## src/rtl/buffer_meta_rw.sv

```systemverilog
// buffer_meta_rw
//   Writable meta/constant buffer for one PE: a RAM of 2^addrLen words of
//   dataLen bits. It replaces the fixed per-PE constant ROM.
//   After reset the buffer rewrites its own contents: word 0 = INIT_WORD0,
//   every other word = 0. It can then be bulk-loaded through a valid/ready
//   stream and updated word by word by the PE. Reads have one cycle of latency.
//
// Ports
//   clk        clock, all logic on rising edge
//   reset      asynchronous active-low reset
//   init_busy  high while self-init is running
//   rd_en      read request; rd_addr is the read address
//   data_out   registered read data
//   rd_valid   data_out was updated by an accepted read
//   wr_en      PE write request; wr_addr/wr_data are the address and data
//   wr_drop    one-cycle pulse: a PE write was lost to a load in the same cycle
//   ld_valid   load word valid; ld_data is the word; ld_last marks the last word
//   ld_ready   buffer accepts load words (high in RUN)
//   ld_done    one-cycle pulse after the last word of a burst is written
//
// state   | meaning
// ST_INIT | rewriting the memory, one word per cycle; all requests ignored
// ST_RUN  | normal operation: loads, PE writes, reads

module buffer_meta_rw #(
    parameter int                 addrLen    = 6,
    parameter int                 dataLen    = 16,
    parameter int                 peId       = 0,
    parameter logic [dataLen-1:0] INIT_WORD0 = dataLen'(1)
) (
    input  logic               clk,
    input  logic               reset,
    output logic               init_busy,
    input  logic               rd_en,
    input  logic [addrLen-1:0] rd_addr,
    output logic [dataLen-1:0] data_out,
    output logic               rd_valid,
    input  logic               wr_en,
    input  logic [addrLen-1:0] wr_addr,
    input  logic [dataLen-1:0] wr_data,
    output logic               wr_drop,
    input  logic               ld_valid,
    output logic               ld_ready,
    input  logic [dataLen-1:0] ld_data,
    input  logic               ld_last,
    output logic               ld_done
);

    localparam int DEPTH = 1 << addrLen;

    // peId only labels the instance and does not change behaviour
    if (peId < 0) begin : g_pe_chk
        $error("buffer_meta_rw: peId must be non-negative");
    end

    typedef enum logic {ST_INIT, ST_RUN} state_t;

    state_t             state;
    logic [addrLen-1:0] init_cnt;
    logic [addrLen-1:0] ld_ptr;
    logic [dataLen-1:0] mem [DEPTH];

    logic               ld_hs;
    logic               mem_we;
    logic [addrLen-1:0] mem_waddr;
    logic [dataLen-1:0] mem_wdata;

    assign ld_ready  = (state == ST_RUN);
    assign init_busy = (state == ST_INIT);
    assign ld_hs     = ld_valid & ld_ready;

    // Single write port. Priority: self-init, then load, then PE write.
    always_comb begin
        mem_we    = 1'b0;
        mem_waddr = '0;
        mem_wdata = '0;
        if (state == ST_INIT) begin
            mem_we    = 1'b1;
            mem_waddr = init_cnt;
            mem_wdata = (init_cnt == '0) ? INIT_WORD0 : '0;
        end else if (ld_hs) begin
            mem_we    = 1'b1;
            mem_waddr = ld_ptr;
            mem_wdata = ld_data;
        end else if (wr_en) begin
            mem_we    = 1'b1;
            mem_waddr = wr_addr;
            mem_wdata = wr_data;
        end
    end

    // Storage has no reset; self-init rewrites every word after reset.
    always_ff @(posedge clk) begin
        if (mem_we) begin
            mem[mem_waddr] <= mem_wdata;
        end
    end

    always_ff @(posedge clk or negedge reset) begin
        if (!reset) begin
            state    <= ST_INIT;
            init_cnt <= '0;
            ld_ptr   <= '0;
            data_out <= '0;
            rd_valid <= 1'b0;
            ld_done  <= 1'b0;
            wr_drop  <= 1'b0;
        end else begin
            rd_valid <= 1'b0;
            ld_done  <= 1'b0;
            wr_drop  <= 1'b0;
            case (state)
                ST_INIT: begin
                    init_cnt <= init_cnt + 1'b1;
                    if (init_cnt == addrLen'(DEPTH - 1)) begin
                        state <= ST_RUN;
                    end
                end
                ST_RUN: begin
                    if (ld_hs) begin
                        ld_ptr  <= ld_last ? '0 : ld_ptr + 1'b1;
                        ld_done <= ld_last;
                        wr_drop <= wr_en;
                    end
                    if (rd_en) begin
                        rd_valid <= 1'b1;
                        // Write-first: a write committed this cycle to the
                        // read address is returned instead of the old word.
                        data_out <= (mem_we && mem_waddr == rd_addr) ?
                                    mem_wdata : mem[rd_addr];
                    end
                end
                default: state <= ST_INIT;
            endcase
        end
    end

endmodule

```

## config.mk

```make
export PLATFORM = asap7
export DESIGN_NAME = buffer_meta_rw
export DESIGN_NICKNAME = d
export VERILOG_FILES = /design/src/rtl/buffer_meta_rw.sv
export SDC_FILE = /design/constraint.sdc
export NUM_CORES = 1
export LEC_CHECK = 0
export BUFFER_PORTS_ARGS = -buffer_cell BUFx2_ASAP7_75t_R
export CAP_MARGIN = 25
export CORE_AREA = 1 1 29.5 43.8
export CORNER = WC
export DETAILED_ROUTE_END_ITERATION = 16
export DIE_AREA = 0 0 30.5 44.8
export GPL_TIMING_DRIVEN = 0
export PLACE_DENSITY = 0.85
export SLEW_MARGIN = 20
export SYNTH_ARGS = -nofsm -noshare
export SYNTH_HDL_FRONTEND = slang
export SYNTH_SLANG_ARGS = --single-unit
export TNS_END_PERCENT = 20
```

## constraint.sdc

```tcl
# times in ps, capacitances in fF
create_clock -name clk -period 710 [get_ports clk]
set_input_delay 35.5 -clock clk [delete_from_list [all_inputs] [get_ports clk]]
set_output_delay 35.5 -clock clk [all_outputs]
set_load 10 [all_outputs]
```

==> results.cfg <==
[route]
drtAntennaViolNets = 0
vias = 57000
drt_iter0_drc = 1529
post_drt_wl_per_cell_um = 4.10
drt_drc_violations_left = 0
drt-vias-per-instance = 9.05
wirelength_um = 25900
dr.pass1.iters = 6

[cts]
post-cts-setup-buffer-count = 0
clock-sinks = 1056
cts_tree = done
ctsHtreeMaxLevel = 2
cts.clk_slew.worst_paths_ps = 31
clk_latency_ps = 134
clk_path_buf_depth = 3
cts_buffers = 51
clockRootBuffer = BUFx16f

[floorplanning]
core_sq_mm = 0.00121
rows = 158
die_h_um = 44.8
die_w_um = 30.5
start_util_pct = 59.4
io_pins = 71
dieArea_sq_mm = 0.00137

[setup_path]
critPathKind = reg2reg
r2r_cells = 10
critPathArrivalTime_ps = 783
cp_data_required_time_ps = 816
slowest_delay_ps = 111
crit_chain = BUFx6f, INVx2, BUFx2, AND3x1, BUFx2, AO221x1, INVx2, BUFx2, NAND2x1, OA21x2
crit_path_frequent_cell = BUFx2
r2r-start = ld_ready$_DFF_PN0_
path_delay_family = buffers and inverters
timing.rr.end = mem[29][0]$_DFFE_PP_
cp_num_buf_inv = 6
worst-path-max-fanout = 10
start_kind = register
slowest_stage = DFFASRHQNx1
endpoint_kind = register
regToRegSetupSlack_ps = 32
cp.depth = 10

[timing]
min_period_over_period_pct = 95.4
timing.slew.headroom_pct = 29.3
hold_ws_ps = 5.45
hold_viol = 0
drv_slew = 0
final.setup.tns_ps = 0
rsz0062_at_grt = false
setup_viol = 0
tightest_slew_ps = 226
fmax_ghz = 1.48
skew_ps = 19.3
period_needed_ps = 678

[finish]
stdcell_count = 6299
n_antenna_cell = 0
syn2layout_area_growth_pct = 6.45
post_route_cells_drive_above_1_share_pct = 25.1
final_nets = 5913

[pwr]
p_per_area_mw_per_mm2 = 3550
p_sw_mw = 0.621
seqPwrFrac_pct = 50.4
pwr-share-comb_pct = 7.9
ir_drop_v = 0.00232
swShare_pct = 22.8
pwr-share-clk_pct = 41.7
p_int_mw = 2.09
p_leak_nw = 10500

[logic_synthesis]
synth_area_leaders = DFFHQNx1 41%, AO21x1 13%, NOR2x1 12%
yosys.area.top_type = DFFHQNx1
synth_top_area_share_pct = 41.4
synth_cells = 5698
ys.flop_type = DFFHQNx1
ys_types = 44
synthArstFlopShare_pct = 3.03
synth_seq_cells = 1056
syn_area_per_cell_sq_um = 0.127
yosysWarnings = 1
synth.cell_area_sq_um = 721
synth-seq-area-share_pct = 43.1

[global_route]
grt_pass1_vias = 48700
grt_overflow = 0
grt_pass1_wl_um = 34100
track_usage_pct = 21.9
grt_max_degree = 33

[run_status]
outcome = complete, no violations

[placed_design]
dpl.hpwl_um = 18500
dp_cells = 6189
port_buffers = 64
place.gp.congestion = 0.754

[job]
drv_cap = 0

[min_path]
hp-class = in2async
-- state kept, by name, summed over array words and instances (netlist names) --
register  count
wr_drop       1
mem        1024
ld_ready      1
rd_valid      1
data_out     16
ld_done       1
ld_ptr        6
init_cnt      6
-- power groups by stage --
stage / Sequential [mW] / Combinational (mW) / Clock, mW
6_report: 1.37 / 0.215 / 1.13
5_1_grt: 1.37 / 0.212 / 1.15
4_1_cts: 1.37 / 0.204 / 1.11
3_5_place_dp: 1.42 / 0.203 / 0
3_3_place_gp: 1.42 / 0.202 / 0
2_1_floorplan: 1.42 / 0.136 / 0
-- cell type report --
| class | instances | area (sq um) |
|---|---|---|
| buffer | 532 | 43.8 |
| clock buffer | 77 | 25.8 |
| clock inverter | 16 | 1.60 |
| fill | 6047 | 447 |
| inverter | 405 | 17.8 |
| multi-input combinational | 3704 | 349 |
| sequential | 1056 | 311 |
| tap | 396 | 11.5 |
| tie | 32 | 1.40 |
| timing repair buffer | 81 | 6.17 |
-- repair_timing --
| action | CTS | global route |
|---|---|---|
| endpoints found under the hold margin | 43 | 3 |
| hold buffers | 13 | 2 |
| resized for setup | 0 | 0 |
-- cell usage in the layout (no fill, tap or decap), types with 13 or more instances in the layout --
| master | instances |
|---|---|
| OAI21x1 | 74 |
| BUFx6f | 17 |
| AND2x2 | 144 |
| OR3x1 | 85 |
| AOI21x1 | 40 |
| DFFHQNx1 | 1024 |
| OR4x1 | 48 |
| OR2x2 | 75 |
| AO221x1 | 15 |
| AO21x1 | 1074 |
| NOR2x1 | 983 |
| AO222x2 | 13 |
| OA211x2 | 349 |
| INVx1 | 401 |
| AO33x2 | 22 |
| AO32x1 | 19 |
| OA21x2 | 131 |
| AND3x1 | 55 |
| BUFx2 | 461 |
| OA222x2 | 16 |
| AND4x1 | 13 |
| BUFx24 | 48 |
| BUFx4f | 16 |
| TIEHIx1 | 32 |
| BUFx3 | 124 |
| DFFASRHQNx1 | 32 |
| NAND2x1 | 510 |
-- cells in the mapped netlist, types with 2 or more instances --
| master | number |
|---|---|
| AO222x2 | 13 |
| OA21x2 | 131 |
| BUFx2 | 375 |
| OA221x2 | 3 |
| AO221x1 | 15 |
| BUFx4f | 7 |
| INVx1 | 401 |
| AND3x1 | 55 |
| BUFx3 | 124 |
| NAND2x1 | 510 |
| AO21x1 | 1074 |
| XOR2x2 | 2 |
| AOI211x1 | 2 |
| AOI21x1 | 40 |
| BUFx12f | 9 |
| NOR2x1 | 983 |
| OR2x2 | 75 |
| OA31x2 | 3 |
| OAI21x1 | 74 |
| AND4x1 | 13 |
| AND2x2 | 144 |
| AO32x1 | 19 |
| XNOR2x2 | 5 |
| AO33x2 | 22 |
| DFFASRHQNx1 | 32 |
| BUFx6f | 17 |
| OA222x2 | 16 |
| OR3x1 | 85 |
| OA33x2 | 3 |
| INVx2 | 3 |
| DFFHQNx1 | 1024 |
| OR4x1 | 48 |
| AO22x1 | 2 |
| OA22x2 | 2 |
| AOI22x1 | 10 |
| OA211x2 | 349 |
-- logic make-up after synthesis --
group / synth area share [%]
flip-flops: 43.1
AO/OA/AOI/OAI: 24.7
AND/OR/NAND/NOR: 23.5
other: 0.00607
XOR/XNOR: 0.156
buffers and inverters: 8.55
-- metrics by stage --
stage | utilization (%) | setup WS (ps) | cell area, sq um | power, mW
floorplan | - | 82.5 | 722 | 1.56
global placement | 60.8 | 67.6 | 739 | 1.62
detailed placement | 60.8 | 63.5 | 739 | 1.62
CTS | 63.2 | 52.1 | 767 | 2.69
global route | 63.2 | 31.9 | 767 | 2.73
finish | 63.2 | 32.4 | 767 | 2.72
-- worst register-to-register path: stages, from the launching register on --
cell,delay (ps)
DFFASRHQNx1,111
BUFx6f,47
INVx2,21
BUFx2,51
AND3x1,59
BUFx2,51
AO221x1,69
INVx2,68
BUFx2,91
NAND2x1,44
OA21x2,38
-- worst max-delay path by stage --
stage                       startpoint  slack, ps                       end
finish              ld_ready$_DFF_PN0_         32      mem[29][0]$_DFFE_PP_
global route        ld_ready$_DFF_PN0_         32      mem[29][0]$_DFFE_PP_
CTS                 ld_ready$_DFF_PN0_         52      mem[33][0]$_DFFE_PP_
detailed placement  ld_ready$_DFF_PN0_         64      mem[29][0]$_DFFE_PP_
global placement    ld_ready$_DFF_PN0_         68      mem[27][0]$_DFFE_PP_
floorplan           ld_ready$_DFF_PN0_         83  data_out[13]$_DFFE_PN0P_
-- layer usage --
layer  GRT usage (%)  up-vias  wire length [um]
M6             0.980       43               242
M1                 -    19100                 -
M5              15.4      156              2960
M7              1.82        -               251
M3              43.4     6386             11900
M2              38.0    29900              5940
M4              9.73     1394              4600
Power figures use the tool's default switching activity.
